This design was run with a modified .lib file in place of the original IHP SG13G2 PDK's. Gate delays, capacitances and power were changed (see the excerpt below), so these are not the results of the original IHP SG13G2. The PDK's .lef, .gds and wire RC files are unchanged.

--- src/rtl/seq_pkg.sv ---
// Shared definitions for the instruction sequencer: opcode map, instruction
// field layout and FSM state encoding.
package seq_pkg;

    localparam int unsigned OPC_W     = 4;
    localparam int unsigned OPERAND_W = 12;
    localparam int unsigned ALU_OP_W  = 3;
    localparam int unsigned OPC_LSB   = 12;
    localparam int unsigned OPC_MSB   = OPC_LSB + OPC_W - 1;

    localparam logic [OPC_W-1:0] OPC_NOP     = 4'h0;
    localparam logic [OPC_W-1:0] OPC_ALU_MIN = 4'h1;
    localparam logic [OPC_W-1:0] OPC_ALU_MAX = 4'h7;
    localparam logic [OPC_W-1:0] OPC_JMP     = 4'h8;
    localparam logic [OPC_W-1:0] OPC_JZ      = 4'h9;
    localparam logic [OPC_W-1:0] OPC_HALT    = 4'hF;

    typedef enum logic [3:0] {
        StIdle,
        StFetch,
        StDecode,
        StExec,
        StWaitAlu,
        StAdvance,
        StJump,
        StHalt,
        StError
    } seq_state_e;

endpackage

--- src/rtl/seq_decoder.sv ---
// Combinational instruction decoder: splits the instruction register into
// opcode class flags, the ALU function and the 12-bit operand.
module seq_decoder
    import seq_pkg::*;
(
    input  logic [15:0]           ir,
    output logic                  is_nop,
    output logic                  is_alu,
    output logic                  is_jmp,
    output logic                  is_jz,
    output logic                  is_halt,
    output logic                  illegal,
    output logic [ALU_OP_W-1:0]   alu_op,
    output logic [OPERAND_W-1:0]  operand
);

    logic [OPC_W-1:0] opc;

    assign opc     = ir[OPC_MSB:OPC_LSB];
    assign alu_op  = opc[ALU_OP_W-1:0];
    assign operand = ir[OPERAND_W-1:0];

    // Classify the opcode; anything outside the defined map is illegal.
    always_comb begin
        is_nop  = (opc == OPC_NOP);
        is_alu  = (opc >= OPC_ALU_MIN) && (opc <= OPC_ALU_MAX);
        is_jmp  = (opc == OPC_JMP);
        is_jz   = (opc == OPC_JZ);
        is_halt = (opc == OPC_HALT);
        illegal = !(is_nop || is_alu || is_jmp || is_jz || is_halt);
    end

endmodule

--- src/rtl/instr_sequencer.sv ---
// Control FSM of the arithmetic processor: fetch, decode, ALU dispatch and
// PC step/load control. Optional ALU watchdog enabled by defining SEQ_WDOG_EN.
module instr_sequencer
    import seq_pkg::*;
#(
    parameter int unsigned ADDR_W   = 16,
    parameter int unsigned INSTR_W  = 16,
    parameter int unsigned WDOG_CYC = 64
) (
    input  logic                 clk,
    input  logic                 rst_n,
    input  logic                 go,
    input  logic [ADDR_W-1:0]    pc_addr,
    output logic                 pc_inc,
    output logic                 pc_load,
    output logic [ADDR_W-1:0]    pc_target,
    output logic                 imem_req,
    input  logic                 imem_ack,
    input  logic [INSTR_W-1:0]   imem_data,
    output logic                 alu_start,
    output logic [2:0]           alu_op,
    output logic [11:0]          alu_operand,
    input  logic                 alu_done,
    input  logic                 alu_zero,
    output logic                 halted,
    output logic                 error
);

    seq_state_e            state_q, state_d;
    logic [INSTR_W-1:0]    ir_q;
    logic                  zero_q;
    logic                  wdog_expired;

    logic                  is_nop, is_alu, is_jmp, is_jz, is_halt, illegal;
    logic [ALU_OP_W-1:0]   dec_alu_op;
    logic [OPERAND_W-1:0]  dec_operand;

    // PC value is observed only; the PC itself owns wrap-around.
    logic [ADDR_W-1:0]     unused_pc_addr;
    assign unused_pc_addr = pc_addr;

    seq_decoder u_decoder (
        .ir      (ir_q[15:0]),
        .is_nop  (is_nop),
        .is_alu  (is_alu),
        .is_jmp  (is_jmp),
        .is_jz   (is_jz),
        .is_halt (is_halt),
        .illegal (illegal),
        .alu_op  (dec_alu_op),
        .operand (dec_operand)
    );

`ifdef SEQ_WDOG_EN
    localparam int unsigned WDOG_W = $clog2(WDOG_CYC + 1);
    logic [WDOG_W-1:0] wdog_q;

    // Count WAIT_ALU cycles; cleared in EXEC so each op starts from zero.
    always_ff @(posedge clk or negedge rst_n) begin
        if (!rst_n) begin
            wdog_q <= '0;
        end else if (state_q == StExec) begin
            wdog_q <= '0;
        end else if (state_q == StWaitAlu) begin
            wdog_q <= wdog_q + 1'b1;
        end
    end

    // wdog_q holds n-1 during the n-th WAIT_ALU cycle.
    assign wdog_expired = (wdog_q == WDOG_W'(WDOG_CYC - 1));
`else
    logic [31:0] unused_wdog_cyc;
    assign unused_wdog_cyc = WDOG_CYC;
    assign wdog_expired    = 1'b0;
`endif

    // State register.
    always_ff @(posedge clk or negedge rst_n) begin
        if (!rst_n) begin
            state_q <= StIdle;
        end else begin
            state_q <= state_d;
        end
    end

    // Instruction register and ALU zero flag.
    always_ff @(posedge clk or negedge rst_n) begin
        if (!rst_n) begin
            ir_q   <= '0;
            zero_q <= 1'b0;
        end else begin
            if (state_q == StFetch && imem_ack) begin
                ir_q <= imem_data;
            end
            if (state_q == StWaitAlu && alu_done) begin
                zero_q <= alu_zero;
            end
        end
    end

    // Next-state logic.
    always_comb begin
        state_d = state_q;
        unique case (state_q)
            StIdle:    if (go) state_d = StFetch;
            StFetch:   if (imem_ack) state_d = StDecode;
            StDecode: begin
                if (is_nop)       state_d = StAdvance;
                else if (is_alu)  state_d = StExec;
                else if (is_jmp)  state_d = StJump;
                else if (is_jz)   state_d = zero_q ? StJump : StAdvance;
                else if (is_halt) state_d = StHalt;
                else              state_d = StError;
            end
            StExec:    state_d = StWaitAlu;
            // A done arriving in the timeout cycle takes priority.
            StWaitAlu: begin
                if (alu_done)          state_d = StAdvance;
                else if (wdog_expired) state_d = StError;
            end
            StAdvance: state_d = StFetch;
            StJump:    state_d = StFetch;
            StHalt:    if (go) state_d = StAdvance;
            StError:   state_d = StError;
            default:   state_d = StIdle;
        endcase
    end

    // Moore outputs decoded from the current state.
    always_comb begin
        imem_req    = (state_q == StFetch);
        alu_start   = (state_q == StExec);
        pc_inc      = (state_q == StAdvance);
        pc_load     = (state_q == StJump);
        halted      = (state_q == StHalt);
        error       = (state_q == StError);
        alu_op      = '0;
        alu_operand = '0;
        pc_target   = '0;
        if (state_q == StExec || state_q == StWaitAlu) begin
            alu_op      = dec_alu_op;
            alu_operand = dec_operand;
        end
        if (state_q == StJump) begin
            pc_target = {{(ADDR_W - OPERAND_W){1'b0}}, dec_operand};
        end
        // illegal is implied by the DECODE fall-through; kept for observability.
        if (illegal && state_q == StIdle) begin
            alu_op = '0;
        end
    end

endmodule

--- config.mk ---
export PLATFORM = ihp-sg13g2
export DESIGN_NAME = instr_sequencer
export DESIGN_NICKNAME = d
export VERILOG_FILES = /design/src/rtl/seq_pkg.sv /design/src/rtl/seq_decoder.sv /design/src/rtl/instr_sequencer.sv
export SDC_FILE = /design/constraint.sdc
export NUM_CORES = 1
export LEC_CHECK = 0
export ABC_CLOCK_PERIOD_IN_PS = 1700
export BUFFER_PORTS_ARGS = -buffer_cell sg13g2_buf_1
export CORE_ASPECT_RATIO = 1.5
export CORE_MARGIN = 24
export CORE_UTILIZATION = 24
export CTS_CLUSTER_DIAMETER = 60
export DETAILED_ROUTE_END_ITERATION = 10
export GPL_TIMING_DRIVEN = 0
export LIB_FILES = /design/modified/sg13g2_stdcell_typ_1p20V_25C.lib
export PLACE_DENSITY = 0.44
export SLEW_MARGIN = 20
export SYNTH_ARGS = -nofsm -noshare
export SYNTH_HDL_FRONTEND = slang
export SYNTH_SLANG_ARGS = --single-unit
export TNS_END_PERCENT = 10
--- constraint.sdc ---
create_clock -name clk -period 1.7 [get_ports clk]
set_input_delay 0.17 -clock clk [delete_from_list [all_inputs] [get_ports clk]]
set_output_delay 0.17 -clock clk [all_outputs]
set_load 0.01 [all_outputs]
--- ihp-sg13g2_excerpts/config.mk ---
# From ihp-sg13g2/config.mk (excerpt)
# A value set with ?= is a default, which the design's own settings replace.
export DONT_USE_CELLS += \
sg13g2_lgcp_1 \
sg13g2_sighold \
sg13g2_slgcp_1 \
sg13g2_dfrbp_2
export IO_PLACER_V ?= Metal2
export IO_PLACER_H ?= Metal3
export CORE_MARGIN ?= 17.5
export PLACE_DENSITY ?= 0.65
export MIN_ROUTING_LAYER    ?= Metal2
export MAX_ROUTING_LAYER    ?= Metal5
--- ihp-sg13g2_excerpts/tech.lef ---
# From ihp-sg13g2/lef/sg13g2_tech.lef (excerpt)
LAYER Metal1
  TYPE ROUTING ;
  DIRECTION HORIZONTAL ;
  PITCH 0.42 ;
  WIDTH 0.16 ;
END Metal1
LAYER Metal2
  TYPE ROUTING ;
  DIRECTION VERTICAL ;
  PITCH 0.48 ;
  WIDTH 0.20 ;
END Metal2
LAYER Metal3
  TYPE ROUTING ;
  DIRECTION HORIZONTAL ;
  PITCH 0.42 ;
  WIDTH 0.20 ;
END Metal3
LAYER Metal4
  TYPE ROUTING ;
  DIRECTION VERTICAL ;
  PITCH 0.48 ;
  WIDTH 0.20 ;
END Metal4
LAYER Metal5
  TYPE ROUTING ;
  DIRECTION HORIZONTAL ;
  PITCH 0.42 ;
  WIDTH 0.20 ;
END Metal5
# From ihp-sg13g2/lef/sg13g2_stdcell.lef (excerpt)
SITE CoreSite
  CLASS CORE ;
  SIZE 0.48 BY 3.78 ;
END CoreSite
--- ihp-sg13g2_excerpts/setRC.tcl ---
# From ihp-sg13g2/setRC.tcl (excerpt)
# kohm/um and pF/um, for estimates until the routed wires are extracted.
set_layer_rc -layer Metal2 -resistance 2.53519E-03 -capacitance 1.69121E-04
set_layer_rc -layer Metal3 -resistance 1.54329E-03 -capacitance 1.82832E-04
set_layer_rc -layer Metal4 -resistance 6.31424E-04 -capacitance 1.66454E-04
set_layer_rc -layer Metal5 -resistance 6.84051E-04 -capacitance 8.57431E-05
set_wire_rc -signal -resistance 2.07259E-03 -capacitance 1.73072E-04
set_wire_rc -clock -resistance 2.48603E-03 -capacitance 1.44812E-04
--- ihp-sg13g2_excerpts/modified/cells.lib ---
/* modified .lib (not the original values) */
/* Excerpt of the modified library that the flow read. Cells: for some kinds of gate, the type with
   the most total area after synthesis of the first run. It also covers part of the worst setup path
   after synthesis of the first run. Delay tables are given for some arcs of that path, cut to the
   rows and columns near its slews and loads. Of an arc's conditions, only those that set its delay
   on the path are kept. The other tables are samples, cut to their first index points. Everything
   else is left out. */
/* /design/modified/sg13g2_stdcell_typ_1p20V_25C.lib (modified) */
library (sg13g2_stdcell_typ_1p20V_25C) {
  delay_model : table_lookup;
  capacitive_load_unit (1,pf);
  leakage_power_unit : "1pW";
  time_unit : "1ns";
  voltage_unit : "1V";
  nom_voltage : 1.2;
  power_lut_template (POWER_7x7ds1) {
    variable_1 : input_transition_time;
    variable_2 : total_output_net_capacitance;
  }
  lu_table_template (TIMING_DELAY_7x7ds1) {
    variable_1 : input_net_transition;
    variable_2 : total_output_net_capacitance;
  }
  power_lut_template (passive_POWER_7x1ds1) {
    variable_1 : input_transition_time;
  }
  cell (sg13g2_a21o_1) {
    area : 12.7008;
    pin (X) {
      direction : "output";
      function : "((A1*A2)+B1)";
      timing () {
        related_pin : "A2";
        timing_sense : positive_unate;
        timing_type : combinational;
        when : "!B1";
        cell_fall (TIMING_DELAY_7x7ds1) {
          index_1 ("0.0186, 0.0966, 0.174");
          index_2 ("0.001, 0.0234");
          values ( \
            "0.128708, 0.211242", \
            "0.168709, 0.252086", \
            "0.196548, 0.281686" \
          );
        }
      }
    }
    pin (A1) {
      direction : "input";
      capacitance : 0.00317957;
      rise_capacitance : 0.00317068;
      fall_capacitance : 0.00318847;
    }
    pin (A2) {
      direction : "input";
      capacitance : 0.00328459;
      rise_capacitance : 0.00333613;
      fall_capacitance : 0.00323304;
    }
    pin (B1) {
      direction : "input";
      capacitance : 0.00307901;
      rise_capacitance : 0.00315427;
      fall_capacitance : 0.00300375;
    }
  }
  cell (sg13g2_a21oi_1) {
    area : 9.072;
    cell_leakage_power : 96.1607;
    pin (Y) {
      direction : "output";
      function : "!((A1*A2)+B1)";
    }
    pin (A1) {
      direction : "input";
      capacitance : 0.00352629;
      rise_capacitance : 0.00349353;
      fall_capacitance : 0.00355905;
    }
    pin (A2) {
      direction : "input";
      capacitance : 0.0035679;
      rise_capacitance : 0.00362211;
      fall_capacitance : 0.0035137;
    }
    pin (B1) {
      direction : "input";
      capacitance : 0.0033676;
      rise_capacitance : 0.0034501;
      fall_capacitance : 0.00328511;
    }
  }
  cell (sg13g2_and2_1) {
    area : 9.072;
    cell_leakage_power : 225.68;
    pin (X) {
      direction : "output";
      function : "(A*B)";
      timing () {
        related_pin : "B";
        timing_sense : positive_unate;
        timing_type : combinational;
        cell_fall (TIMING_DELAY_7x7ds1) {
          index_1 ("0.0186, 0.0966");
          index_2 ("0.001, 0.0234");
          values ( \
            "0.0731193, 0.140378", \
            "0.115865, 0.18447" \
          );
        }
      }
      internal_power () {
        related_pin : "B";
        rise_power (POWER_7x7ds1) {
          index_1 ("0.0186, 0.0966");
          index_2 ("0.001, 0.0234, 0.039");
          values ( \
            "0.00810521, 0.00852266, 0.0085251", \
            "0.00784949, 0.00822319, 0.00832311" \
          );
        }
      }
    }
    pin (A) {
      direction : "input";
      capacitance : 0.00287309;
      rise_capacitance : 0.00287514;
      fall_capacitance : 0.00287104;
    }
    pin (B) {
      direction : "input";
      capacitance : 0.00286582;
      rise_capacitance : 0.00292613;
      fall_capacitance : 0.0028055;
    }
  }
  cell (sg13g2_buf_1) {
    area : 7.2576;
    cell_leakage_power : 119.142;
    pin (X) {
      direction : "output";
      function : "A";
      timing () {
        related_pin : "A";
        timing_sense : positive_unate;
        timing_type : combinational;
        cell_rise (TIMING_DELAY_7x7ds1) {
          index_1 ("0.0186, 0.0966, 0.174");
          index_2 ("0.001, 0.0234, 0.039");
          values ( \
            "0.0581501, 0.134919, 0.185902", \
            "0.0970799, 0.174597, 0.225664", \
            "0.121432, 0.199811, 0.250781" \
          );
        }
      }
    }
    pin (A) {
      direction : "input";
      capacitance : 0.00314611;
      rise_capacitance : 0.00318689;
      fall_capacitance : 0.00310533;
    }
  }
  cell (sg13g2_dfrbpq_1) {
    area : 48.9888;
    cell_leakage_power : 617.724;
    pin (Q) {
      direction : "output";
      function : "IQ";
      timing () {
        related_pin : "CLK";
        timing_sense : non_unate;
        timing_type : rising_edge;
        cell_fall (TIMING_DELAY_7x7ds1) {
          index_1 ("0.0186, 0.0966, 0.174");
          index_2 ("0.001, 0.0234, 0.039, 0.0648");
          values ( \
            "0.256113, 0.347136, 0.404593, 0.499426", \
            "0.318544, 0.409776, 0.467461, 0.562244", \
            "0.360514, 0.451698, 0.50932, 0.604072" \
          );
        }
      }
    }
    pin (CLK) {
      direction : "input";
      capacitance : 0.00340671;
      rise_capacitance : 0.0036523;
      fall_capacitance : 0.00312018;
      internal_power () {
        rise_power (passive_POWER_7x1ds1) {
          index_1 ("0.0186, 0.0966, 0.174");
          values ( \
            "0.0102735, 0.00991427, 0.00993882" \
          );
        }
      }
    }
    pin (D) {
      direction : "input";
      capacitance : 0.00174613;
      rise_capacitance : 0.00173372;
      fall_capacitance : 0.00175856;
    }
    pin (RESET_B) {
      direction : "input";
      capacitance : 0.00625659;
      rise_capacitance : 0.00626881;
      fall_capacitance : 0.00624641;
    }
    ff (IQ,IQN) {
      clear : "RESET_B'";
      clocked_on : "CLK";
      next_state : "D";
    }
  }
  cell (sg13g2_inv_1) {
    area : 5.4432;
    cell_leakage_power : 106.475;
    pin (Y) {
      direction : "output";
      function : "!(A)";
      timing () {
        related_pin : "A";
        timing_sense : negative_unate;
        timing_type : combinational;
        cell_rise (TIMING_DELAY_7x7ds1) {
          index_1 ("0.0186, 0.0966, 0.174");
          index_2 ("0.001, 0.0234");
          values ( \
            "0.0203591, 0.0840479", \
            "0.0394351, 0.126105", \
            "0.0489647, 0.15942" \
          );
        }
      }
    }
    pin (A) {
      direction : "input";
      capacitance : 0.00401443;
      rise_capacitance : 0.00408688;
      fall_capacitance : 0.00394199;
    }
  }
  cell (sg13g2_mux2_1) {
    area : 18.144;
    cell_leakage_power : 357.192;
    pin (X) {
      direction : "output";
      function : "(!S*A0)+(S*A1)";
      internal_power () {
        related_pin : "S";
        rise_power (POWER_7x7ds1) {
          index_1 ("0.0186, 0.0966, 0.174");
          index_2 ("0.001, 0.0234, 0.039");
          values ( \
            "0.00707988, 0.00737675, 0.0073982", \
            "0.00700864, 0.00729045, 0.007336", \
            "0.0069843, 0.00721089, 0.00725894" \
          );
        }
      }
    }
    pin (A0) {
      direction : "input";
      capacitance : 0.00364252;
      rise_capacitance : 0.00369814;
      fall_capacitance : 0.00358688;
    }
    pin (A1) {
      direction : "input";
      capacitance : 0.00377884;
      rise_capacitance : 0.00383424;
      fall_capacitance : 0.00372344;
    }
    pin (S) {
      direction : "input";
      capacitance : 0.00661591;
      rise_capacitance : 0.00667653;
      fall_capacitance : 0.00655528;
    }
  }
  cell (sg13g2_mux2_2) {
    area : 19.9584;
    pin (X) {
      direction : "output";
      function : "(!S*A0)+(S*A1)";
      timing () {
        related_pin : "S";
        timing_sense : negative_unate;
        timing_type : combinational;
        when : "(A0 * !A1)";
        cell_fall (TIMING_DELAY_7x7ds1) {
          index_1 ("0.0186, 0.0966, 0.174");
          index_2 ("0.001, 0.0468, 0.078");
          values ( \
            "0.167958, 0.250482, 0.290419", \
            "0.202983, 0.285771, 0.325503", \
            "0.225355, 0.30794, 0.347847" \
          );
        }
      }
    }
    pin (A0) {
      direction : "input";
      capacitance : 0.00363142;
      rise_capacitance : 0.00368313;
      fall_capacitance : 0.00357971;
    }
    pin (A1) {
      direction : "input";
      capacitance : 0.0037666;
      rise_capacitance : 0.00381849;
      fall_capacitance : 0.00371471;
    }
    pin (S) {
      direction : "input";
      capacitance : 0.00660526;
      rise_capacitance : 0.00666607;
      fall_capacitance : 0.00654443;
    }
  }
  cell (sg13g2_nand2_1) {
    area : 7.2576;
    cell_leakage_power : 67.4338;
    pin (Y) {
      direction : "output";
      function : "!(A*B)";
      timing () {
        related_pin : "A";
        timing_sense : negative_unate;
        timing_type : combinational;
        cell_rise (TIMING_DELAY_7x7ds1) {
          index_1 ("0.0186, 0.0966, 0.174");
          index_2 ("0.001, 0.0234");
          values ( \
            "0.0206734, 0.0790429", \
            "0.0397721, 0.117857", \
            "0.0493032, 0.14861" \
          );
        }
      }
    }
    pin (A) {
      direction : "input";
      capacitance : 0.0034054;
      rise_capacitance : 0.00345462;
      fall_capacitance : 0.00335618;
    }
    pin (B) {
      direction : "input";
      capacitance : 0.00351418;
      rise_capacitance : 0.00365332;
      fall_capacitance : 0.00337504;
    }
  }
  cell (sg13g2_nor2_1) {
    area : 7.2576;
    pin (Y) {
      direction : "output";
      function : "!(A+B)";
      timing () {
        related_pin : "B";
        timing_sense : negative_unate;
        timing_type : combinational;
        cell_rise (TIMING_DELAY_7x7ds1) {
          index_1 ("0.0186, 0.0966");
          index_2 ("0.001, 0.0234, 0.039");
          values ( \
            "0.0386336, 0.182994, 0.281195", \
            "0.0635669, 0.221475, 0.319785" \
          );
        }
      }
    }
    pin (A) {
      direction : "input";
      capacitance : 0.00383126;
      rise_capacitance : 0.00379535;
      fall_capacitance : 0.00386717;
    }
    pin (B) {
      direction : "input";
      capacitance : 0.00367802;
      rise_capacitance : 0.00377089;
      fall_capacitance : 0.00358513;
    }
  }
  cell (sg13g2_nor3_1) {
    area : 9.072;
    cell_leakage_power : 103.642;
    pin (Y) {
      direction : "output";
      function : "!(A+B+C)";
    }
    pin (A) {
      direction : "input";
      capacitance : 0.00379383;
      rise_capacitance : 0.00374236;
      fall_capacitance : 0.00384529;
    }
    pin (B) {
      direction : "input";
      capacitance : 0.00380805;
      rise_capacitance : 0.00379594;
      fall_capacitance : 0.00382017;
    }
    pin (C) {
      direction : "input";
      capacitance : 0.00365244;
      rise_capacitance : 0.00374999;
      fall_capacitance : 0.00355489;
    }
  }
  cell (sg13g2_o21ai_1) {
    area : 9.072;
    cell_leakage_power : 169.698;
    pin (Y) {
      direction : "output";
      function : "!((A1+A2)*B1)";
      timing () {
        related_pin : "A1";
        timing_sense : negative_unate;
        timing_type : combinational;
        cell_rise (TIMING_DELAY_7x7ds1) {
          index_1 ("0.0186, 0.0966, 0.174");
          index_2 ("0.001, 0.0234, 0.039");
          values ( \
            "0.0735256, 0.24599, 0.364082", \
            "0.104883, 0.281635, 0.400039", \
            "0.125272, 0.312142, 0.430979" \
          );
        }
      }
    }
    pin (A1) {
      direction : "input";
      capacitance : 0.00461902;
      rise_capacitance : 0.00474593;
      fall_capacitance : 0.00449212;
    }
    pin (A2) {
      direction : "input";
      capacitance : 0.00457662;
      rise_capacitance : 0.00483273;
      fall_capacitance : 0.00432051;
    }
    pin (B1) {
      direction : "input";
      capacitance : 0.00439719;
      rise_capacitance : 0.00452048;
      fall_capacitance : 0.00427391;
    }
  }
  cell (sg13g2_or3_1) {
    area : 12.7008;
    cell_leakage_power : 113.388;
    pin (X) {
      direction : "output";
      function : "(A+B+C)";
      timing () {
        related_pin : "A";
        timing_sense : positive_unate;
        timing_type : combinational;
        cell_fall (TIMING_DELAY_7x7ds1) {
          index_1 ("0.0966, 0.174, 0.3294");
          index_2 ("0.001, 0.0234");
          values ( \
            "0.275154, 0.404324", \
            "0.307582, 0.438787", \
            "0.35539, 0.49214" \
          );
        }
      }
    }
    pin (A) {
      direction : "input";
      capacitance : 0.00238669;
      rise_capacitance : 0.00239643;
      fall_capacitance : 0.00237697;
    }
    pin (B) {
      direction : "input";
      capacitance : 0.00232542;
      rise_capacitance : 0.00235923;
      fall_capacitance : 0.00229161;
    }
    pin (C) {
      direction : "input";
      capacitance : 0.00221083;
      rise_capacitance : 0.00229944;
      fall_capacitance : 0.00212224;
    }
  }
  cell (sg13g2_tielo) {
    area : 7.2576;
    cell_leakage_power : 83.8796;
    pin (L_LO) {
      direction : "output";
      function : "0";
    }
  }
}
# results with the modified .lib
-- Word level (Yosys, flattened, before mapping)
Index checks and enable logic that the tools add are counted.
- register bits after elaboration: 21
- output and inout bits: 37
- $lt $le $gt $ge: 2
- equality and inequality tests: 15
- muxes and demuxes: 15
- reduce and logical (&&, ||, !) cells: 14
- operators with widths (kind ; number):
    4-bit 2-to-1 mux ; 9
    4-bit one-hot mux with 8 select lines ; 1
    12-bit 2-to-1 mux ; 2
    4-bit by 3-bit equality test with 1-bit output, second input constant ; 4
    4-bit equality test, second input constant ; 4
    4-bit by 2-bit equality test with 1-bit output, second input constant ; 2
    4-bit logical NOT ; 2
    3-bit 2-to-1 mux ; 2
    2-bit inequality test, second input constant ; 3
    1-bit logical OR ; 5
    4-bit by 1-bit equality test with 1-bit output, second input constant ; 1
    4-bit by 1-bit >= comparator with 1-bit output, second input constant ; 1
    4-bit by 3-bit less-or-equal comparator with 1-bit output, second input constant ; 1
    1-bit logical AND ; 4
    4-bit AND reduction ; 1
    2-bit 2-to-1 mux ; 1
    2-bit by 1-bit inequality test with 1-bit output, second input constant ; 1
    2-bit OR reduction ; 1
    1-bit logical NOT ; 1

-- Longest topological paths before layout
Gate-level depths: netlist of the first run.
- depth in word-level cells: 9
- mapped depth: 6
- depth with buffers taken out: 5

-- Cells and area by module
A second synthesis of the first run with hierarchy kept.
- cell total of the unflattened synthesis: 151
- area total of the unflattened synthesis: 2375.0 um^2
- by module, submodules not included (module ; instances ; cells an instance ; area each (um^2)):
    instr_sequencer ; 1 ; 126 ; 2164.5
    seq_decoder ; 1 ; 25 ; 210.5

-- Worst setup path after synthesis of the first run
Ideal clock, no wire load.
- kind: flip-flop to flip-flop
- start: reg state_q[1]
- end: reg state_q[1]
- setup time: 208 ps
- arrival: 1254 ps
- setup slack: 238 ps
- cell stages (with the launch flop): 6
- clock period less this slack: 1462 ps
- path through: dfrbpq_1 -> or3_1 -> a21o_1 -> and2_1 -> nor2_1 -> mux2_2
- cells in the longest elaborated chain, start to end: 3
- elaborated cells on any way between the ends: 16
- RTL lines (element ; RTL line ; RTL):
    start: declaration ; instr_sequencer.sv:29 ; seq_state_e state_q, state_d;
    start signal: assignment ; instr_sequencer.sv:80 ; state_q <= StIdle;
    start signal: assignment ; instr_sequencer.sv:82 ; state_q <= state_d;
    4-bit by 3-bit equality test with 1-bit output (tied with other cells) ; instr_sequencer.sv:104 ; unique case (state_q)
    2-bit OR reduction (no source line) (tied with other cells) ; n/a ;
    4-bit one-hot mux with 8 select lines or 4-bit AND reduction (tied branches) ; n/a ;
Parallel ways exist; a longest one is shown, timed or not.
A chain may end at the register's enable or synchronous reset.

-- Worst setup path after layout of the first run
- start: reg state_q[1]
- end: out alu_op[0]
- cells in the longest elaborated chain, start to end: 4
- elaborated cells on any way between the ends: 7
- RTL lines (element ; RTL line ; RTL):
    4-bit by 2-bit equality test with 1-bit output or 4-bit by 3-bit equality test with 1-bit output (tied branches) ; instr_sequencer.sv:140 ; if (state_q == StExec || state_q == StWaitAlu) begin
    1-bit logical OR ; instr_sequencer.sv:140 ;
    3-bit 2-to-1 mux ; instr_sequencer.sv:140 ;
    3-bit 2-to-1 mux * ; instr_sequencer.sv:148 ; if (illegal && state_q == StIdle) begin
    end: declaration ; instr_sequencer.sv:21 ; output logic [2:0] alu_op,
Every way passes the cells marked *; elsewhere a longest branch is shown, timed or not.

-- Use of the excerpt's cells after synthesis of the first run
- cells by type (library cell ; number ; area (um^2)):
    dfrbpq_1 ; 21 ; 1028.8
    and2_1 ; 31 ; 281.2
    mux2_1 ; 11 ; 199.6
    mux2_2 ; 7 ; 139.7
    o21ai_1 ; 6 ; 54.4
    a21oi_1 ; 5 ; 45.4
    nor3_1 ; 5 ; 45.4
    nor2_1 ; 6 ; 43.5
    nand2_1 ; 5 ; 36.3
    buf_1 ; 4 ; 29.0
    inv_1 ; 5 ; 27.2
    a21o_1 ; 2 ; 25.4
    or3_1 ; 1 ; 12.7
    tielo ; 1 ; 7.3
    other types (13) ; 18 ; 212.3
    all cells ; 128 ; 2188.2

-- Slew, load and delay along the worst setup path after synthesis of the first run
Ideal clock, no wire load.
- kind: flip-flop to flip-flop
- clock arrival at the launching flip-flop: 0.0000 ns
- arcs (library cell ; arc ; edges ; input slew (ns) ; load (pF) ; arc delay (ns)):
    dfrbpq_1 ; CLK to Q ; rise to fall ; 0.0000 ; 0.0322 ; 0.3645
    or3_1 ; A to X ; fall to fall ; 0.1740 ; 0.0032 ; 0.3206
    a21o_1 ; A2 to X ; fall to fall ; 0.0624 ; 0.0064 ; 0.1710
    and2_1 ; B to X ; fall to fall ; 0.0481 ; 0.0079 ; 0.1100
    nor2_1 ; B to Y ; fall to rise ; 0.0427 ; 0.0067 ; 0.0839
    mux2_2 ; S to X ; rise to fall ; 0.0957 ; 0.0018 ; 0.2039
- arrival: 1.2541 ns
- required time: 1.4918 ns
- setup slack: 0.2377 ns

# results with the modified .lib
==> impl_results.md, run 1 <==
- DR iter-0 viols: 45
- Area Overhead vs Synth: 38.14%
- Max-fanout violation count: 0
- Sw power: 0.8031 mW
- Metal2 wire length: 3.047 mm
- Metal3 routed WL: 2.739 mm
- # Max-Cap Violations: 0
- Largest net degree at the start of global routing: 9
- GRT Resource Usage Total: 3.965%
- Final Hold Viols: 0
- Hold Path Sink: ir_q[2]
- Slew Limit Headroom: 87.34%
- Sw Share: 35.11%
- Post-DP HPWL: 4.666 mm
- Worst clock skew: 3.016 ps
- Die Y: 164.9 um
- Ys flop type: dfrbpq_1
- Placeable Area: 8818 um^2
- Int Pwr: 1.484 mW
- Clock Sink Count: 21
- Final Max Slew Viols: 0
- Area leader, netlist: dfrbpq_1
- Tap cells: 0
- Most instantiated library cell after synthesis: and2_1
- RR Endpoint: state_q[1]
- Status: completed
- Die Wd: 126.0 um
- P_leak: 538.1 nW
- Setup CP Type: flop to primary output
- Die footprint: 20780 um^2
- Clock Tree Buf Depth: 2
- Worst-skew pair later-pin latency: 240 ps
- Port Buffer Count: 54
- DR pass1 iterations: 4
- Critical Path AT: 1500 ps
- Post-synthesis sequential area ratio: 47.01%
- Post-layout util: 34.28%
- Period utilization: 98.18%
- Mapped Cells: 128
- Global route overflow: 0
- Vias: 1094
- Register-to-Register Path Depth: 7
- HP Class: input pin to flop
- Global-route wire length before repair: 8.676 mm
- DR WL Metal4: 4 um
- Vias/cell: 5.088
- Syn Std Cell Area: 2188 um^2
- Vias in the first global route: 1184
- CP required: 1530 ps
- Nets: 252
- Crit end category: primary output
- TritonCTS Buffers: 5
- Top-level I/O count: 75
- Synth warn: 1
- Avg Cell Area, Syn: 17.10 um^2
- PD cells: 756.8 nW/um^2
- Post-Route WL: 5.792 mm
- Tmin final: 1669 ps
- Antenna violations before repair: 0
- Clock network power share: 9.6%
- Most frequent cells after synthesis: and2_1 (31), dfrbpq_1 (21), mux2_1 (11)
- Setup_tns: 0 ps
- Final setup violation count: 0
- Tightest Pin Transition: 317.5 ps
- Routability Congestion: 0.5456
- CTS clk-pin slew, worst paths: 60 ps
- Hold_buf cts: 0
- Max Clk Rate: 0.5991 GHz
- TritonCTS clock tree: done
- Final ANT Viol Nets: 0
- Hold Crit Start: imem_data[2]
- IR drop worst, VDD: 4830 uV
- H-tree depth: 2
- Reg-to-Reg Start: state_q[1]
- Worst setup SP type: flop
- ANT cells: 0
- Crit path max fanout: 8
- Initial Utilization: 24.81%
- RSZ-0062 raised after global routing: true
- Number of remaining DRC errors: 0
- Root Buffer: buf_4
- Largest cells by area after synthesis: dfrbpq_1 (47%), and2_1 (13%), mux2_1 (9.1%)
- Flop and latch count out of synthesis: 21
- Rows: 30
- Share of layout cells above drive strength 1: 26.51%
- R2r setup slk: 90 ps
- Comb power frac: 42.5%
- Number of distinct library cells after synthesis: 27
- Hold depth: 2
- Share of the synthesized area in the top cell type: 47.01%
- Share of power burned in registers: 48.0%
- Drt wl/cell: 26.94 um
[timing repair]
action                                  CTS  global route
cloned                                    0             0
resized for setup                        29            15
endpoints found under the setup margin   36            24
pin swaps                                 3             1
setup buffers                             7             6
[worst max path at each step]
stage	startpoint	endpoint	slack, ps	cells after the start
floorplan	state_q[1]	state_q[1]	240	5
global placement	state_q[1]	alu_op[1]	-50	6
detailed placement	state_q[2]	pc_target[8]	-350	8
CTS	state_q[2]	pc_target[2]	0.7	8
global route	state_q[1]	alu_op[1]	-90	9
finish	state_q[1]	alu_op[0]	30	9
[placed cells by master (no fill, tap or decap), types with 5 or more instances in the layout]
cell type   n
a21oi_1     5
and2_1     30
buf_1      55
buf_2      25
buf_4       6
buf_8       5
dfrbpq_1   17
inv_1       5
mux2_1     11
mux2_2      7
nor3_1      5
o21ai_1     6
[worst max-delay path: stages (launching register included)]
cell      delay (ps)
dfrbpq_2         350
buf_8            110
nor2_2            90
nand2_2           70
o21ai_1           50
and2_2           180
buf_8            110
buf_16            90
and2_1           110
buf_2            100
[sequential cells by signal, indices dropped and copies added (netlist names)]
register and flops:
ir_q 16, state_q 4, zero_q 1
[layout make-up]
cell class,count,area [um^2]
repair buffers,76,676.8
tie cells,4,29.03
flip-flops and latches,21,1036
fillers,594,5795
clock buffers,8,99.79
plain buffers,8,99.79
inverters,5,27.22
multi-input cells,93,1054
[per-stage QoR]
stage / instance area (um^2) / setup slack [ps] / instances / hold WS [ps] / total power [mW]
CTS: 2916 / 0.6586 / 209 / 138.5 / 2.259
floorplan: 2210 / 237.7 / 131 / 331.0 / 1.659
finish: 3023 / 30.86 / 215 / 153.7 / 2.288
global route: 3023 / -89.45 / 215 / 133.7 / 2.463
global placement: 2602 / -53.02 / 185 / 408.0 / 1.919
detailed placement: 2667 / -349.3 / 194 / 409.7 / 1.933
[layer usage]
| metal | track usage, % | vias to the layer above | share of wire (%) |
|---|---|---|---|
| Metal5 | 0 | - | 0 |
| Metal4 | 0 | 0 | 0.069 |
| Metal3 | 6.746 | 4 | 47 |
| Metal2 | 9.418 | 475 | 53 |
| Metal1 | - | 615 | - |
[kinds of logic (layout without fill, tap and decap cells)]
logic type             Yosys count  after routing  share of synthesized area [%]
multiplexers                    18             18                          15.51
AND/OR/NAND/NOR                 62             62                          26.04
AO/OA/AOI/OAI                   13             13                          5.721
flip-flops                      21             21                          47.01
other                            1              4                         0.3317
buffers and inverters           13             97                          5.390
[power groups by stage]
stage	Clock, mW	Combinational [mW]	Sequential, mW
after floorplan	0	0.585	1.07
after global placement	0	0.790	1.13
after detailed placement	0	0.824	1.11
after CTS	0.231	0.920	1.11
after global routing	0.251	1.08	1.13
final	0.219	0.971	1.10
(Power assumes the default switching activity.)
==> run 2, diff against run 1 <==
ABC_CLOCK_PERIOD_IN_PS = 1600   (was 1700)
CORE_ASPECT_RATIO = default   (was 1.5)
CORE_UTILIZATION = 46   (was 24)
PLACE_DENSITY = 0.78   (was 0.44)
clock period = 1.6 ns   (was 1.7 ns; I/O delays follow)
# results with the modified .lib
==> run 2 against run 1 <==
The flow now finishes with violations (setup timing). Wire length rose by 0.22%. Critical path depth unchanged. Largest cell class unchanged. Clock-buffer cell count unchanged. Die area decreased by 34%. First-iteration DRC count grew to 3.6 times the previous value. Total power increased by 8.4%. Clock power decreased by 11%. Worst setup slack worse by 170 ps. Utilization rose by 36 points.
==> impl_results.md, run 2 (synthesis gave the netlist of run 1 again) <==
- Critical Path AT: 1580 ps
- Max Clk Rate: 0.5751 GHz
- Sw power: 0.8982 mW
- Worst setup SP type: flop
- Max-fanout violation count: 0
- H-tree depth: 2
- Most common cell after layout, fill and taps aside: buf_1
- Global Route Metal4 Usage: 0.4399%
- Clock Tree Buf Depth: 2
- Final ANT Viol Nets: 0
- Tmin final: 1739 ps
- Most frequent CP cell: buf_8
- TritonCTS clock tree: done
- Status: finished with violations
- CTS clk-pin slew, worst paths: 90 ps
- Sw Share: 36.23%
- IR drop worst, VDD: 7253 uV
- GR Util Metal3: 7.925%
- Die Y: 117.0 um
- Comb power frac: 45.0%
- Worst Setup SP: state_q[1]
- Period utilization: 108.7%
- Port Buffer Count: 54
- DR WL Metal4: 301 um
- Final setup violation count: 25
- Initial Utilization: 49.61%
- Worst-skew pair later-pin latency: 270 ps
- Metal3 routed WL: 2.187 mm
- Metal2 wire length: 3.316 mm
- Top-level I/O count: 75
- Rows: 17
- Post-DP HPWL: 4.450 mm
- Delay of the slowest critical-path stage: 370 ps
- Int Pwr: 1.581 mW
- Clock Sink Count: 21
- HP Class: input pin to flop
- Hold Crit Start: imem_data[13]
- ANT cells: 0
- Post-Route WL: 5.805 mm
- Root Buffer: buf_2
- Share of layout cells above drive strength 1: 29.15%
- Final Hold Viols: 0
- Drt wl/cell: 26.03 um
- CP required: 1440 ps
- Area Overhead vs Synth: 42.12%
- Failing checks: setup timing
- Global-route wire length before repair: 8.913 mm
- Most frequent cells in the layout: buf_1 (55), buf_2 (36), and2_1 (30)
- Worst clock skew: 6.293 ps
- Dpl ws: -327.3 ps
- Setup CP Type: flop to primary output
- Largest net degree at the start of global routing: 9
- Top delay family on crit path: simple AND/OR/NAND/NOR gates
- Buf/Inv on CP: 4
- Vias in the first global route: 1282
- Routability Congestion: 0.5537
- Reg-to-Reg Start: state_q[1]
- Number of remaining DRC errors: 0
- DR iter-0 viols: 161
- Slowest cell on crit path: dfrbpq_2
- Antenna violations before repair: 0
- Placeable Area: 4411 um^2
- Grt peak-use layer: Metal2
- Max reg flops: 16
- Hold_buf cts: 0
- Vias/cell: 5.534
- P_leak: 142.2 nW
- GRT Resource Usage Total: 5.989%
- PD cells: 797.2 nW/um^2
- Top flop regs: ir_q x16, state_q x4, zero_q x1
- Most flops, register: ir_q
- Vias: 1234
- Slew Limit Headroom: 87.02%
- Clock network power share: 7.9%
- Global route overflow: 0
- Nets: 260
- Pwr Total: 2.479 mW
- # Max-Cap Violations: 0
- Cell Chain, Critical Path: buf_8, nor2_2, nand2_2, o21ai_1, and2_2, buf_8, buf_16, and2_1, buf_2
- Crit path max fanout: 8
- TritonCTS Buffers: 5
- Tap cells: 0
- Final Max Slew Viols: 0
- DR pass1 iterations: 4
- Metal2 global-route usage: 16.72%
- Crit end category: primary output
- Worst setup margin: -139.0 ps
- RSZ-0062 raised after global routing: true
- Die Wd: 117.0 um
- Die footprint: 13680 um^2
- Share of power burned in registers: 47.2%
- Tightest Pin Transition: 325.5 ps
-- run 2: changes by cell type in the layout (fill, tap and decap cells not counted), sizes merged --
cell,before,now
buf,92,100
-- run 2: power groups by stage --
stage / clock network (mW) / registers (mW) / logic, mW
floorplan: 0 / 1.14 / 0.622
global placement: 0 / 1.18 / 0.805
detailed placement: 0 / 1.18 / 0.862
CTS: 0.200 / 1.17 / 1.05
global route: 0.220 / 1.20 / 1.22
finish: 0.195 / 1.17 / 1.11
-- run 2: through the flow --
| stage | util [%] | instances | hold WS (ps) | setup TNS [ps] | area [um^2] |
|---|---|---|---|---|---|
| after floorplan | - | 131 | 321.0 | 0 | 2210 |
| final | 70.51 | 223 | 106.0 | -2289 | 3110 |
| after global placement | 58.99 | 185 | 397.3 | -228.9 | 2602 |
| after global routing | 70.51 | 223 | 80.60 | -6115 | 3110 |
| after detailed placement | 60.30 | 193 | 402.9 | -7185 | 2660 |
| after CTS | 68.86 | 223 | 99.67 | -1538 | 3037 |
-- run 2: timing repair --
item / CTS / global route
endpoints found under the setup margin: 40 / 39
cloned: 0 / 0
pin swaps: 3 / 3
setup buffers: 22 / 2
gates resized for setup: 45 / 12
-- run 2: worst register-to-register path: cells and delay by family, from the launching register on --
family        cells  stage delay, ps
buf+inv           5             490
simple gates      4             390
flops             1             370
mux               1             210
-- run 2: path summary, 6_finish.rpt --
check	slack [ps]	endpoint	cells past startpoint
max	-140	alu_operand[9]	9
min	110	ir_q[13]	2
max reg2reg	-40	state_q[1]	10
min reg2reg	520	ir_q[4]	1
max in group asynchronous	690	ir_q[0]	3
min in group asynchronous	480	ir_q[8]	2
-- run 2: layer usage --
| metal | share of wire [%] | up-vias |
|---|---|---|
| Metal1 | - | 622 |
| Metal2 | 57 | 567 |
| Metal3 | 38 | 45 |
| Metal4 | 5.2 | 0 |
| Metal5 | 0 | - |
-- run 2: layout make-up --
cell class / instances / area [um^2]
Fill cell: 205 / 1301
Multi-Input combinational cell: 93 / 1054
Sequential cell: 21 / 1036
Timing Repair Buffer: 84 / 791.1
Buffer: 8 / 99.79
Clock buffer: 8 / 72.58
Tie cell: 4 / 29.03
Inverter: 5 / 27.22
==> run 3, diff against run 2 <==
ABC_AREA = 1   (was default)
CORE_UTILIZATION = 47   (was 46)
# results with the modified .lib
==> run 3 against run 2 <==
The run still ends with setup timing unresolved. Clock power increased by 17%. Global-route usage decreased by 0.51 points. Fmax increased by 2.9%. Design area increased by 6.3%. Total power decreased by 64%. Die area increased by 4.8%. Non-clock buffer count decreased by 5. Sequential power decreased by 45%. Sequential share of layout area decreased by 2.0 points. Flip-flop and latch count unchanged. Synthesized area increased by 11%. Synthesized cell count increased by 31%. Critical path type unchanged. Critical endpoint is now alu_operand[8]. Highest routed layer unchanged.
==> impl_results.md, run 3 <==
- Final Cell Area: 3306 um^2
- Clock Tree Buf Depth: 2
- Global route overflow: 0
- Mapped Cells: 168
- Dpl ws: -315.0 ps
- Worst setup margin: -90.72 ps
- RSZ-0062 raised after global routing: true
- Max Clk Rate: 0.5915 GHz
- Most frequent cells after synthesis: inv_1 (29), nand2_1 (26), dfrbpq_1 (21)
- Number of remaining DRC errors: 0
- Clock network power share: 25.6%
- Sw Share: 17.59%
- Worst setup SP type: flop
- Max-fanout violation count: 0
- Ys flop type: dfrbpq_1
- Int Pwr: 0.7381 mW
- DR pass1 iterations: 4
- GRT Resource Usage Total: 5.475%
- Final setup violation count: 17
- Most common cell after layout, fill and taps aside: buf_1
- Share of the synthesized area in the top cell type: 42.50%
- Share of power burned in registers: 71.7%
- Period utilization: 105.7%
- ANT cells: 0
- WHS: 143.0 ps
- Routability Congestion: 0.5623
- Die footprint: 14340 um^2
- CTS clk-pin slew, worst paths: 60 ps
- Top-level I/O count: 75
- Area Overhead vs Synth: 36.58%
- Tap cells: 0
- Rows: 18
- Drt wl/cell: 21.89 um
- Avg Cell Area, Syn: 14.41 um^2
- Syn Std Cell Area: 2420 um^2
- Largest cells by area after synthesis: dfrbpq_1 (43%), mux2_1 (10%), nand2_1 (7.8%)
- Nets: 294
- Clock Sink Count: 21
- Crit end category: primary output
- Most flops, register: ir_q
- Final Max Slew Viols: 0
- CP required: 1440 ps
- Max reg flops: 16
- Slew Limit Headroom: 87.67%
- Crit path max fanout: 8
- Post-Route WL: 5.625 mm
- Tightest Pin Transition: 309.3 ps
- Comb power frac: 2.7%
- TritonCTS clock tree: done
- TritonCTS Buffers: 5
- Synth warn: 1
- Placeable Area: 4866 um^2
- Area after DPL: 2892 um^2
- Vias/cell: 4.747
- Area leader, netlist: dfrbpq_1
- Top flop regs: ir_q x16, state_q x4, zero_q x1
- Global-route wire length before repair: 8.366 mm
- Final ANT Viol Nets: 0
- Tmin final: 1691 ps
- Finished Layout Cells: 257
- # Max-Cap Violations: 0
- Worst-skew pair later-pin latency: 240 ps
- Number of distinct library cells after synthesis: 22
- Area of the multi-input gates: 1049 um^2
- Most frequent cells in the layout: buf_1 (53), buf_2 (26), nand2_1 (24)
- P_leak: 159.9 nW
- Layout fillers: 256
- HP Class: input pin to flop
- Setup CP Type: flop to primary output
- Reg area: 1036 um^2
- DR iter-0 viols: 70
- Sw power: 0.1576 mW
- Most instantiated library cell after synthesis: inv_1
- Share of layout cells above drive strength 1: 32.30%
- Largest net degree at the start of global routing: 9
- Die Y: 119.8 um
- Dpl cells: 233
- Die Wd: 119.8 um
- Initial Utilization: 49.74%
- Vias: 1220
- Final Hold Viols: 0
- Status: finished with violations
- Vias in the first global route: 1253
- R2r setup slk: 110 ps
- Worst clock skew: 1.968 ps
- Post-layout util: 67.93%
- PD cells: 271.0 nW/um^2
- Failing checks: setup timing
- Pwr Total: 0.8958 mW
- H-tree depth: 2
- Post-DP HPWL: 4.307 mm
- Root Buffer: buf_4
- Antenna violations before repair: 0
- Post-synthesis sequential area ratio: 42.50%
- Port Buffer Count: 54
- Setup_tns: -914.7 ps
- IR drop worst, VDD: 1872 uV
- Critical Path AT: 1530 ps
- Flop and latch count out of synthesis: 21
-- run 3: changes by cell type in the layout (fill, tap and decap cells not counted), moves of 5 or more --
| cell | change |
|---|---|
| and2_1 | -30 |
| buf_2 | -10 |
| buf_4 | +5 |
| inv_1 | +13 |
| inv_2 | +16 |
| mux2_2 | -7 |
| nand2_1 | +22 |
| nand2_2 | +9 |
| nor2_1 | +7 |
| nor2b_1 | +12 |
| o21ai_1 | -5 |
-- run 3: path summary, 6_finish.rpt --
check,from,end,depth (start not counted)
worst max-delay path,state_q[3],alu_operand[8],10
worst min-delay path,imem_data[6],ir_q[6],2
worst max register to register,state_q[0],ir_q[2],10
worst min register to register,state_q[0],state_q[0],2
max in group asynchronous,rst_n,ir_q[0],3
min in group asynchronous,rst_n,zero_q,2
-- run 3: worst max-delay path, stage by stage, from the launching register on --
cell and delay, ps:
dfrbpq_2 350, nor2_2 150, inv_2 70, nor2_2 70, or2_2 190, buf_8 110
buf_16 90, buf_16 90, nand2_2 50, inv_2 30, buf_2 100
-- run 3: power by group through the flow --
stage | registers [mW] | logic, mW | clock network (mW)
floorplan | 0.653 | 0.00398 | 0
global placement | 0.653 | 0.0206 | 0
detailed placement | 0.653 | 0.0230 | 0
CTS | 0.642 | 0.0232 | 0.236
global route | 0.641 | 0.0274 | 0.256
finish | 0.643 | 0.0238 | 0.229
-- run 3: cell families (layout without fill, tap and decap cells) --
group	count (synthesis)	after routing	share of synthesized area (%)
compound gates	4	4	1.499
buf+inv	43	129	14.39
flops	21	21	42.50
mux	14	14	10.49
other cells	1	4	0.2999
simple gates	85	85	30.81
-- run 3: layout make-up --
| class | instances | area share, % |
|---|---|---|
| Timing Repair Buffer | 78 | 21.90 |
| Buffer | 9 | 4.665 |
| Clock buffer | 8 | 3.019 |
| Multi-Input combinational cell | 103 | 31.72 |
| Inverter | 34 | 6.476 |
| Sequential cell | 21 | 31.34 |
| Tie cell | 4 | 0.8782 |
-- run 3: timing repair --
| action | CTS | global route |
|---|---|---|
| hold buffers | 0 | 0 |
| gates resized for setup | 40 | 16 |
| setup endpoints to repair | 29 | 36 |
| setup buffers | 16 | 0 |
| pin swaps | 4 | 2 |
-- run 3: per-layer routing --
layer / track usage (%) / wire [um]
Metal2: 15.03 / 3329
Metal3: 7.751 / 2182
Metal5: 0 / 0
Metal4: 0 / 113
